<file path="config.mk">
export PLATFORM = asap7
export DESIGN_NAME = io_bus_arbiter
export DESIGN_NICKNAME = d
export VERILOG_FILES = /design/src/rtl/bus_pkg.sv /design/src/rtl/io_bus_arbiter.sv
export SDC_FILE = /design/constraint.sdc
export NUM_CORES = 1
export LEC_CHECK = 0
export BUFFER_PORTS_ARGS = -buffer_cell BUFx3_ASAP7_75t_R
export CAP_MARGIN = 5
export CORE_UTILIZATION = 50
export CORNER = BC
export CTS_BUF_LIST = BUFx16f_ASAP7_75t_R
export DETAILED_ROUTE_END_ITERATION = 12
export PLACE_DENSITY = 0.88
export SLEW_MARGIN = 20
export SYNTH_ARGS = -nofsm -noshare
export SYNTH_HDL_FRONTEND = slang
export SYNTH_SLANG_ARGS = --single-unit
</file>
<file path="constraint.sdc">
# times in ps, capacitances in fF
create_clock -name clk -period 180 [get_ports clk]
set_input_delay 36 -clock clk [delete_from_list [all_inputs] [get_ports clk]]
set_output_delay 36 -clock clk [all_outputs]
set_load 10 [all_outputs]
</file>
<file path="src/rtl/bus_pkg.sv">
// Shared definitions for the external bus arbiter: bus-cycle state codes,
// direction and port encodings, and default bus widths.
package bus_pkg;

  localparam int DEF_ADDR_W = 20;
  localparam int DEF_DATA_W = 16;

  localparam logic RW_READ  = 1'b1;
  localparam logic RW_WRITE = 1'b0;

  localparam logic PORT_IQ = 1'b0;
  localparam logic PORT_EU = 1'b1;

  typedef logic [1:0] state_t;

  localparam state_t ST_IDLE = 2'd0;
  localparam state_t ST_T1   = 2'd1;
  localparam state_t ST_T2   = 2'd2;
  localparam state_t ST_T3   = 2'd3;

  // True for the bus-cycle phases in which the data strobe is driven.
  function automatic logic is_data_phase(input state_t s);
    return (s == ST_T2) || (s == ST_T3);
  endfunction

endpackage

</file>
<file path="src/rtl/io_bus_arbiter.sv">
// Two-port external bus arbiter. The execution engine (port 1) beats the
// instruction queue (port 0) on a tie, the port acked this cycle sits out
// this cycle's arbitration, and each grant runs one T1/T2/T3 bus cycle with
// bounded wait states. Every output is a flop.
module io_bus_arbiter
  import bus_pkg::*;
#(
  parameter int ADDR_W   = DEF_ADDR_W,
  parameter int DATA_W   = DEF_DATA_W,
  parameter int WAIT_MAX = 7
) (
  input  logic              clk,
  input  logic              rst_n,
  input  logic              req0,
  input  logic              req1,
  input  logic              rw0,
  input  logic              rw1,
  input  logic [ADDR_W-1:0] adr0,
  input  logic [ADDR_W-1:0] adr1,
  input  logic [DATA_W-1:0] dtw0,
  input  logic [DATA_W-1:0] dtw1,
  output logic [DATA_W-1:0] dtr0,
  output logic [DATA_W-1:0] dtr1,
  output logic              ack0,
  output logic              ack1,
  output logic              err0,
  output logic              err1,
  output logic [ADDR_W-1:0] bus_adr,
  output logic [DATA_W-1:0] bus_dout,
  input  logic [DATA_W-1:0] bus_din,
  output logic              bus_rw,
  output logic              bus_as,
  output logic              bus_ds,
  input  logic              bus_rdy,
  output logic              busy,
  output logic              owner
);

  localparam int CW = $clog2(WAIT_MAX + 1);
  localparam logic [CW-1:0] WAIT_LIM = CW'(WAIT_MAX);

  state_t        state;
  state_t        nxt_state;
  logic [CW-1:0] wait_cnt;

  logic elig0;
  logic elig1;
  logic grant;
  logic grant_port;
  logic at_limit;
  logic done;
  logic abort;
  logic read_done;

  // The registered ack keeps the port just served out of this IDLE cycle,
  // which is what makes back-to-back requesters alternate.
  assign elig0      = req0 & ~ack0;
  assign elig1      = req1 & ~ack1;
  assign grant      = (state == ST_IDLE) && (elig0 || elig1);
  assign grant_port = elig1 ? PORT_EU : PORT_IQ;

  assign at_limit  = (wait_cnt == WAIT_LIM);
  assign done      = (state == ST_T3) && (bus_rdy || at_limit);
  assign abort     = (state == ST_T3) && !bus_rdy && at_limit;
  assign read_done = (state == ST_T3) && bus_rdy && (bus_rw == RW_READ);

  // Bus-cycle sequencing: IDLE waits for a grant, T1 and T2 always advance,
  // T3 repeats as a wait state until the target is ready or patience runs out.
  always_comb begin
    nxt_state = state;
    case (state)
      ST_IDLE: if (grant) nxt_state = ST_T1;
      ST_T1:   nxt_state = ST_T2;
      ST_T2:   nxt_state = ST_T3;
      ST_T3:   if (done) nxt_state = ST_IDLE;
      default: nxt_state = ST_IDLE;
    endcase
  end

  // State register and the wait-state counter, which only runs while T3 is stalled.
  always_ff @(posedge clk) begin
    if (!rst_n) begin
      state    <= ST_IDLE;
      wait_cnt <= '0;
    end else begin
      state <= nxt_state;
      if ((state == ST_T3) && !done)
        wait_cnt <= wait_cnt + 1'b1;
      else
        wait_cnt <= '0;
    end
  end

  // Capture the winner's address, direction and write data at grant so the
  // requester may change or drop its inputs for the rest of the cycle.
  always_ff @(posedge clk) begin
    if (!rst_n) begin
      bus_adr  <= '0;
      bus_dout <= '0;
      bus_rw   <= RW_READ;
      owner    <= PORT_IQ;
    end else if (grant) begin
      owner <= grant_port;
      if (grant_port == PORT_EU) begin
        bus_adr  <= adr1;
        bus_dout <= dtw1;
        bus_rw   <= rw1;
      end else begin
        bus_adr  <= adr0;
        bus_dout <= dtw0;
        bus_rw   <= rw0;
      end
    end
  end

  // Strobes and busy follow the phase being entered, so they line up with the state.
  always_ff @(posedge clk) begin
    if (!rst_n) begin
      bus_as <= 1'b0;
      bus_ds <= 1'b0;
      busy   <= 1'b0;
    end else begin
      bus_as <= (nxt_state == ST_T1);
      bus_ds <= is_data_phase(nxt_state);
      busy   <= (nxt_state != ST_IDLE);
    end
  end

  // One-cycle completion pulses to the owner; err rides along when T3 gave up.
  always_ff @(posedge clk) begin
    if (!rst_n) begin
      ack0 <= 1'b0;
      ack1 <= 1'b0;
      err0 <= 1'b0;
      err1 <= 1'b0;
    end else begin
      ack0 <= done && (owner == PORT_IQ);
      ack1 <= done && (owner == PORT_EU);
      err0 <= abort && (owner == PORT_IQ);
      err1 <= abort && (owner == PORT_EU);
    end
  end

  // Read data is captured only on a successful read and only into the owner's register.
  always_ff @(posedge clk) begin
    if (!rst_n) begin
      dtr0 <= '0;
      dtr1 <= '0;
    end else if (read_done) begin
      if (owner == PORT_EU)
        dtr1 <= bus_din;
      else
        dtr0 <= bus_din;
    end
  end

endmodule

</file>
==> impl_results.md, run 1 <==
- Status: complete, no violations
- Worst-path clk slew: 9 ps
- Post-DR vias/cell: 7.34
- Final setup violating endpoints: 0
- Register area share after synthesis: 42.5%
- Fraction of layout cells with a size suffix above 1: 46.7%
- Final worst-path setup slack: 7.59 ps
- XOR/XNOR share of the synthesized area: 0.288%
- R2r endpoint: dtr0[10]
- Clock latency on the worst-skew pair: 37 ps
- Post-DP Area: 71.2 µm²
- Unique masters post-synth: 23
- Crit path kind: flip-flop to primary output
- Grt total ovfl: 0
- Max frequency: 5800 MHz
- Worst EP arrival: 136 ps
- Ant diodes: 0
- Mapped Cells: 452
- Fin. max-slew vios: 0
- Minimum clock period: 172 ps
- Power Density: 29,700 nW/µm²
- Post-DR wirelength/cell: 2.10 µm
- Internal power: 1.57 mW
- CTS H-tree depth: 3
- Syn-to-layout area delta: 35.2%
- Initial Utilization: 51.8%
- Final HPWL DP: 1050 µm
- Setup crit start kind: flip-flop
- I/O pin cnt: 172
- Sw frac: 29.5%
- Adder-Cell Fraction of Synth Area: 0%
- Pre-Repair DR Iteration Count: 4
- Drt drc: 0
- CTS Sinks: 81
- CTS tree: built
- Fin area: 75.2 µm²
- Setup crit end kind: primary output
- Syn nets: 547
- Req. time, crit path: 144 ps
- Number of buffers and inverters on the critical path: 3
- CTS max path bufs: 2
- Nets@finish: 702
- Port bufs: 171
- Post-DRT Antenna Nets: 0
- Post-CTS setup buffer count: 0
- Wire length of the first global-routing pass: 2210 µm
- Die ar.: 157 µm²
- CTS Root Cell: BUFx16f
- Endpoints failing hold: 0
- Synth Register Bits: 81
- Fillers: 520
- Top area cells in the synthesized netlist: DFFHQNx1, OA211x2, AO21x1
- Core area: 107 µm²
- Clk network pwr share: 38.5%
- Die Width: 12.5 µm
- 1st-iter DRT viols: 168
- HP Start: rw1
- Worst Skew: 3.65 ps
- Total GRT Usage: 10.6%
- Synth Cell Area: 55.6 µm²
- Hold path depth: 3
- Sink of the worst hold path: bus_rw
- Critical Path Stages: 3
- Vias in the first global route: 4,547
- Yosys top cell by area: DFFHQNx1
- Reg area: 23.6 µm²
- Seq pwr share: 34.7%
- Post-synthesis compound-gate area fraction: 28.1%
- Critical-path cell list: INVx1 -> BUFx6f -> BUFx4f
- Row Count: 38
- Slowest stage cell, crit path: DFFHQNx1
- Dpl ws: 15.6 ps
- Reg2Reg Depth: 4
- P_leak: 50.2 nW
- CP top delay family: buffers and inverters
- Crit path largest cell delay: 38 ps
- Slew margin rel.: 83.1%
- Reg2Reg Launch Point: state[1]
- Synth top area share: 42.5%
- Unrepaired setup endpoints after global routing: no
- Multi-input logic area: 24.7 µm²
- Type of the tightest min-delay check: input pin to flip-flop
- Max VDD drop: 13,900 µV
- Final setup TNS: 0 ps
- Min Hold Slack: 14.3 ps
- Fraction of the mapped netlist area in simple logic gates: 16.0%
- Mapped Avg Cell Area: 0.123 µm²
- Combinational share of power: 26.8%
- Final period utilization: 95.8%
- Largest family of logic cells by synthesized area: compound AO/OA/AOI/OAI gates
- Final RePlAce weighted congestion: 0.551
- Largest net degree at the start of global routing: 41
- Hold_buf cts: 0
- Chip height: 12.5 µm
- Max_cap viols: 0
- Total Wirelength: 1440 µm
- Via count: 5,050
- Slew at the pin closest to its max-slew limit: 54.1 ps
- Placed insts: 671
- Synth warn: 1
- Non-filler cells, final: 688
- Critical Path Fanout Max: 18
- Flop2flop setup slack: 15 ps
- Total CTS buffers: 9
- Psw: 0.659 mW
[layout by cell type (no fill, tap or decap), drive strengths merged]
cell    netlist  routed
AND4          2       2
XOR2          1       1
INV          81      86
OAI21         2       2
OA21          2       2
AO22          1       1
AND3         42      42
BUF          47     202
NOR2          2       2
OR2           1       1
AND2          5       5
OR4           1       1
AO21         74      74
DFFHQN       81      81
AO32          1       1
OR3           1       1
AOI21         2       2
OA211        69      69
AOI211        1       1
OR5          33      33
NAND2         3       3
[worst min-delay path, delay by kind of cell]
kind                   cells  cell delay (ps)
AOI/OAI and AO/OA          2               15
buffers and inverters      1               10
[kinds of logic (layout without fill, tap and decap cells)]
family	Yosys count	count (layout)
compound gates	152	152
xor+xnor	1	1
buf+inv	128	288
flops	81	81
simple gates	90	90
[cells in the mapped netlist, drive strengths merged]
cell,n
OA211,69
AO32,1
AOI211,1
OA21,2
XOR2,1
AOI21,2
AND2,5
AO21,74
BUF,47
OR3,1
OR5,33
AND3,42
AND4,2
NAND2,3
NOR2,2
INV,81
OR4,1
DFFHQN,81
OR2,1
AO22,1
OAI21,2
[how the worst max path moves through the flow]
stage | endpoint | slack, ps | start
6_report | owner | 8 | owner
5_1_grt | owner | 3 | owner
4_1_cts | owner | 2 | owner
3_5_place_dp | bus_adr[7] | 16 | state[1]
3_3_place_gp | bus_adr[4] | 18 | state[1]
2_1_floorplan | dtr0[0] | 13 | bus_rw
[registers in the layout, summed over array words and instances, names as in the netlist]
| register | count |
|---|---|
| ack0 | 1 |
| ack1 | 1 |
| dtr0 | 16 |
| owner | 1 |
| bus_adr | 20 |
| bus_dout | 16 |
| busy | 1 |
| err1 | 1 |
| dtr1 | 16 |
| wait_cnt | 3 |
| state | 2 |
| bus_rw | 1 |
| err0 | 1 |
| bus_as | 1 |
[area by class of cell]
class,count,area share [%]
Sequential cell,81,31.4
Tap cell,76,2.95
Clock buffer,11,4.69
Timing Repair Buffer,191,23.0
Inverter,81,4.73
Multi-Input combinational cell,243,32.8
Clock inverter,5,0.388
[routing by layer]
layer	wire length, µm	track usage [%]	up-vias
M1	-	-	1914
M2	503	24.8	2583
M3	654	19.2	474
M4	221	4.46	79
M5	64	3.89	0
M6	0	0	0
M7	0	0	-
[timing repair]
| action | 4_1_cts | 5_1_grt |
|---|---|---|
| cloned | 0 | 1 |
| setup endpoints to repair | 1 | 2 |
| gates resized for setup | 1 | 4 |
[stage by stage]
stage / power (mW) / util, %
detailed placement: 1.39 / 66.2
floorplan: 1.23 / -
global route: 2.27 / 70.0
CTS: 2.23 / 69.8
global placement: 1.38 / 66.2
finish: 2.23 / 70.0
[power by group through the flow]
| stage | registers [mW] | logic (mW) | clock network, mW |
|---|---|---|---|
| after floorplan | 0.790 | 0.436 | 0 |
| after global placement | 0.791 | 0.590 | 0 |
| after detailed placement | 0.791 | 0.595 | 0 |
| after CTS | 0.776 | 0.597 | 0.859 |
| after global routing | 0.775 | 0.616 | 0.881 |
| final | 0.775 | 0.598 | 0.859 |
(Power assumes the default switching activity.)
==> run 2, diff against run 1 <==
--- a/config.mk
+++ b/config.mk
@@ -12,6 +12,7 @@
 export CTS_BUF_LIST = BUFx16f_ASAP7_75t_R
 export DETAILED_ROUTE_END_ITERATION = 12
 export PLACE_DENSITY = 0.88
+export REMOVE_ABC_BUFFERS = 1
 export SLEW_MARGIN = 20
 export SYNTH_ARGS = -nofsm -noshare
 export SYNTH_HDL_FRONTEND = slang
==> constraint.sdc (replaced) <==
# times in ps, capacitances in fF
create_clock -name clk -period 180 [get_ports clk]
set_input_delay 36 -clock clk [delete_from_list [all_inputs] [get_ports clk]]
set_output_delay 36 -clock clk [all_outputs]
set_load 5 [all_outputs]
==> impl_results.md, run 2 (same netlist as run 1, synthesis figures left out) <==
- Worst-path clk slew: 9 ps (about the same)
- Minimum clock period: 173 ps (+0.666 ps)
- Total power: 2.10 mW (-6.1%)
- Worst Skew: 2.86 ps (-0.790 ps)
- Final setup violating endpoints: 0 (unchanged)
- Slew margin rel.: 81.2% (-1.9 points)
- Die ar.: 157 µm² (unchanged)
- Final HPWL DP: 1060 µm (+0.77%)
- Number of buffers and inverters on the critical path: 3 (unchanged)
- Most frequent cells in the layout: BUFx3, DFFHQNx1, INVx1
- Die Width: 12.5 µm (unchanged)
- CTS max path bufs: 2 (unchanged)
- Slew at the pin closest to its max-slew limit: 60.1 ps (+5.99 ps)
- Combinational share of power: 24.5% (-2.3 points)
- Post-DP Area: 71.5 µm² (+0.43%)
- I/O pin cnt: 172 (unchanged)
- Psw: 0.568 mW (-14%)
- Clk network pwr share: 38.6% (about the same)
- Worst EP arrival: 137 ps (about the same)
- Req. time, crit path: 144 ps (about the same)
- Hold path depth: 3 (unchanged)
- Fillers: 551 (+6.0%)
- Slowest stage cell, crit path: DFFHQNx1
- Crit path kind: flip-flop to primary output
- Pre-Repair DR Iteration Count: 4 (unchanged)
- Syn-to-layout area delta: 35.2% (about the same)
- Post-CTS setup buffer count: 0 (unchanged)
- CTS Sinks: 81 (unchanged)
- Max VDD drop: 17,300 µV (+25%)
- Final setup TNS: 0 ps (unchanged)
- Core area: 107 µm² (unchanged)
- Fin area: 75.2 µm² (about the same)
- Post-DRT Antenna Nets: 0 (unchanged)
- Ant diodes: 0 (unchanged)
- Nets@finish: 705 (+0.43%)
- HP Start: rw1
- Total Wirelength: 1400 µm (-3.1%)
- Row Count: 38 (unchanged)
- M2 wire length: 476 µm (-5.4%)
- Setup crit start kind: flip-flop
- Chip height: 12.5 µm (unchanged)
- Final RePlAce weighted congestion: 0.555 (+0.63%)
- M3 wire len: 627 µm (-4.1%)
- Wire length of the first global-routing pass: 2240 µm (+0.99%)
- M4 WL: 240 µm (+8.6%)
- CTS tree: built
- Seq pwr share: 37.0% (+2.3 points)
- Critical Path Fanout Max: 20 (+2)
- Most common cell after layout, fill and taps aside: BUFx3
- Final period utilization: 96.2% (+0.37 points)
- Fraction of layout cells with a size suffix above 1: 47.1% (+0.34 points)
- 1st-iter DRT viols: 158 (-6.0%)
- Final worst-path setup slack: 6.93 ps (-0.666 ps)
- Hold_buf cts: 0 (unchanged)
- Util after Layout: 69.9% (about the same)
- Vias in the first global route: 4,712 (+3.6%)
- Endpoints failing hold: 0 (unchanged)
- Flop2flop setup slack: 14 ps (about the same)
- Initial Utilization: 51.8% (unchanged)
- Post-DR vias/cell: 7.13 (-2.9%)
- Clock latency on the worst-skew pair: 37 ps (about the same)
- Reg2Reg Depth: 4 (unchanged)
- Port bufs: 171 (unchanged)
- Reg with most FFs: bus_adr
- Total CTS buffers: 9 (unchanged)
- CP top delay family: buffers and inverters
- Via count: 4,920 (-2.6%)
- Sink of the worst hold path: bus_rw
- Reg2Reg Launch Point: state[0]
- Power Density: 27,900 nW/µm² (-6.0%)
- Fin. max-slew vios: 0 (unchanged)
- Unrepaired setup endpoints after global routing: no
- Drt drc: 0 (unchanged)
- Status: complete, no violations
- Internal power: 1.53 mW (-2.9%)
- Max frequency: 5780 MHz (-0.38%)
- CTS Root Cell: BUFx16f
- Setup crit end kind: primary output
- CTS H-tree depth: 3 (unchanged)
- Crit path largest cell delay: 43 ps (+5 ps)
- Sw frac: 27.1% (-2.4 points)
- Critical-path cell list: BUFx10 -> INVx1 -> BUFx3
- Post-DR wirelength/cell: 2.03 µm (-3.4%)
- Max FFs per register: 20 (unchanged)
- Type of the tightest min-delay check: input pin to flip-flop
- Max_cap viols: 0 (unchanged)
- P_leak: 50.2 nW (about the same)
- Grt total ovfl: 0 (unchanged)
- Total GRT Usage: 10.6% (-0.020 points)
- R2r endpoint: dtr0[8]
- Largest net degree at the start of global routing: 41 (unchanged)
- Number of gates resized after cts: 0 (-1)
- Dpl ws: 13.6 ps (-1.99 ps)
==> run 2: worst max path at each step <==
stage / endpoint / depth (start not counted) / start / slack (ps)
finish: ack1 / 3 / ack1 / 7
global route: ack1 / 3 / ack1 / 3
CTS: owner / 3 / owner / 2
detailed placement: bus_adr[13] / 6 / req1 / 14
global placement: bus_adr[15] / 6 / req1 / 15
floorplan: bus_adr[0] / 3 / ack1 / -173
==> run 2: per-layer routing <==
metal / part of all wire [%] / GRT usage (%) / vias to the layer above
M2: 34 / 22.5 / 2515
M5: 3.9 / 3.33 / 2
M6: 0 / 0 / 0
M4: 17 / 7.26 / 66
M3: 45 / 19.3 / 418
M1: - / - / 1919
M7: 0 / 0 / -
==> run 2: final cells by class <==
| class | count | area, µm² | area share (%) |
|---|---|---|---|
| Tap cell | 76 | 2.22 | 2.95 |
| Inverter | 81 | 3.56 | 4.73 |
| Multi-Input combinational cell | 243 | 24.7 | 32.8 |
| Clock buffer | 10 | 3.21 | 4.27 |
| Timing Repair Buffer | 194 | 17.6 | 23.4 |
| Clock inverter | 5 | 0.335 | 0.446 |
| Sequential cell | 81 | 23.6 | 31.4 |
==> run 2: worst register-to-register path, delay by kind of cell (launching register included) <==
| family | cells | stage delay (ps) |
|---|---|---|
| compound gates | 1 | 26 |
| buf+inv | 1 | 20 |
| flops | 1 | 48 |
| simple gates | 2 | 67 |
==> run 2: metrics by stage <==
| step | instances | hold WS [ps] |
|---|---|---|
| floorplan | 405 | 35.5 |
| global placement | 674 | 44.4 |
| detailed placement | 674 | 45.8 |
| CTS | 689 | 12.9 |
| global route | 690 | 12.6 |
| finish | 690 | 13.9 |
==> run 2: power groups by stage <==
stage          logic (mW)  clock network (mW)  registers (mW)
2_1_floorplan       0.300                   0           0.797
3_3_place_gp        0.507                   0           0.791
3_5_place_dp        0.511                   0           0.791
4_1_cts             0.513               0.811           0.775
5_1_grt             0.533               0.831           0.776
6_report            0.513               0.808           0.775
==> run 3, diff against run 2 <==
--- a/config.mk
+++ b/config.mk
@@ -12,6 +12,7 @@
 export CTS_BUF_LIST = BUFx16f_ASAP7_75t_R
 export DETAILED_ROUTE_END_ITERATION = 12
 export PLACE_DENSITY = 0.88
+export RECOVER_POWER = 50
 export REMOVE_ABC_BUFFERS = 1
 export SLEW_MARGIN = 20
 export SYNTH_ARGS = -nofsm -noshare
==> impl_results.md, run 3 (same netlist as run 1, synthesis figures left out) <==
- Most common cell after layout, fill and taps aside: BUFx3
- Setup crit end kind: primary output
- P_leak: 48.1 nW (-4.1%)
- Final HPWL DP: 1060 µm (unchanged)
- I/O pin cnt: 172 (unchanged)
- Grt total ovfl: 0 (unchanged)
- CTS tree: built
- CTS Root Cell: BUFx16f
- Vias in the first global route: 4,712 (unchanged)
- Worst-path clk slew: 9 ps (about the same)
- Nets@finish: 705 (unchanged)
- Post-DR wirelength/cell: 2.03 µm (unchanged)
- Power Density: 28,000 nW/µm² (+0.47%)
- Most frequent cells in the layout: BUFx3, DFFHQNx1, INVx1
- Final period utilization: 96.4% (+0.28 points)
- M2 wire length: 479 µm (+0.63%)
- Syn-to-layout area delta: 33.3%
- Max frequency: 5760 MHz (-0.29%)
- Fin. max-slew vios: 0 (unchanged)
- Port bufs: 171 (unchanged)
- Crit path kind: flip-flop to primary output
- CTS H-tree depth: 3 (unchanged)
- Req. time, crit path: 144 ps (about the same)
- Die Width: 12.5 µm (unchanged)
- M4 WL: 240 µm (unchanged)
- Status: complete, no violations
- Max_cap viols: 0 (unchanged)
- Worst EP arrival: 138 ps (about the same)
- Post-DP Area: 71.5 µm² (unchanged)
- 1st-iter DRT viols: 125 (-21%)
- Critical Path Fanout Max: 20 (unchanged)
- Total CTS buffers: 9 (unchanged)
- Unrepaired setup endpoints after global routing: no
- Final setup TNS: 0 ps (unchanged)
- Hold path depth: 3 (unchanged)
- Max FFs per register: 20 (unchanged)
- Setup crit start kind: flip-flop
- Post-DR vias/cell: 7.16 (+0.47%)
- CTS max path bufs: 2 (unchanged)
- Wire length of the first global-routing pass: 2240 µm (unchanged)
- Slew at the pin closest to its max-slew limit: 61.6 ps (+1.55 ps)
- Via count: 4,943 (+0.47%)
- Slew margin rel.: 80.7% (-0.48 points)
- Util after Layout: 69.0% (-0.96 points)
- Endpoints failing hold: 0 (unchanged)
- Final setup violating endpoints: 0 (unchanged)
- Total power: 2.08 mW (-0.92%)
- Type of the tightest min-delay check: input pin to flip-flop
- Worst Skew: 2.73 ps (-0.136 ps)
- Core area: 107 µm² (unchanged)
- Clock latency on the worst-skew pair: 37 ps (about the same)
- Minimum clock period: 174 ps (+0.512 ps)
- Largest net degree at the start of global routing: 41 (unchanged)
- M3 wire len: 629 µm (+0.32%)
- Total GRT Usage: 10.6% (unchanged)
- Fin area: 74.1 µm² (-1.4%)
- Fraction of layout cells with a size suffix above 1: 47.1% (unchanged)
- Max VDD drop: 17,300 µV (-0.27%)
- CTS Sinks: 81 (unchanged)
- Total Wirelength: 1400 µm (unchanged)
- Chip height: 12.5 µm (unchanged)
- Die ar.: 157 µm² (unchanged)
- Post-DRT Antenna Nets: 0 (unchanged)
- Final worst-path setup slack: 6.42 ps (-0.512 ps)
- Ant diodes: 0 (unchanged)
- Initial Utilization: 51.8% (unchanged)
- Reg2Reg Depth: 4 (unchanged)
- Pre-Repair DR Iteration Count: 4 (unchanged)
- Drt drc: 0 (unchanged)
- Reg with most FFs: bus_adr
- Row Count: 38 (unchanged)
- Dpl ws: 13.6 ps (unchanged)
- Hold_buf cts: 0 (unchanged)
- Final RePlAce weighted congestion: 0.555 (unchanged)
-- run 3: area by class of cell --
| class | count | area, µm² |
|---|---|---|
| tap | 76 | 2.22 |
| fill | 590 | 33.3 |
| clock buffer | 10 | 3.21 |
| inverter | 81 | 3.56 |
| timing repair buffer | 194 | 16.5 |
| multi-input combinational | 243 | 24.7 |
| sequential | 81 | 23.6 |
| clock inverter | 5 | 0.335 |
-- run 3: timing repair --
action | 4_1_cts | 5_1_grt
resized for setup | 0 | 2
setup endpoints to repair | 0 | 2
setup buffers | 0 | 0
-- run 3: report_power, final --
part	switching (mW)	internal, mW	leakage [nW]
Combinational	0.256	0.238	31.5
Clock	0.293	0.514	3.47
Sequential	0.0169	0.758	13.1
-- run 3: final timing paths --
kind | from | end | slack [ps]
setup / recovery | ack1 | ack1 | 6
hold / removal | rw1 | bus_rw | 14
setup reg to reg | state[0] | dtr0[8] | 14
hold reg to reg | wait_cnt[2] | wait_cnt[2] | 46
-- run 3: metal layers --
| metal | track usage [%] | share of wire, % | up-vias |
|---|---|---|---|
| M2 | 22.5 | 34 | 2536 |
| M6 | 0 | 0 | 0 |
| M3 | 19.3 | 45 | 420 |
| M7 | 0 | 0 | - |
| M4 | 7.26 | 17 | 66 |
| M5 | 3.33 | 3.5 | 2 |
| M1 | - | - | 1919 |
-- run 3: per-stage QoR --
step	cells	hold WS, ps
after floorplan	405	35.5
after global placement	674	44.4
after detailed placement	674	45.8
after CTS	689	12.9
after global routing	690	12.6
final	690	13.9
-- run 3: worst max-delay path, cell delays in order, from the launching register on --
cell and delay [ps]:
DFFHQNx1 43, BUFx10 24, INVx1 10, BUFx3 17
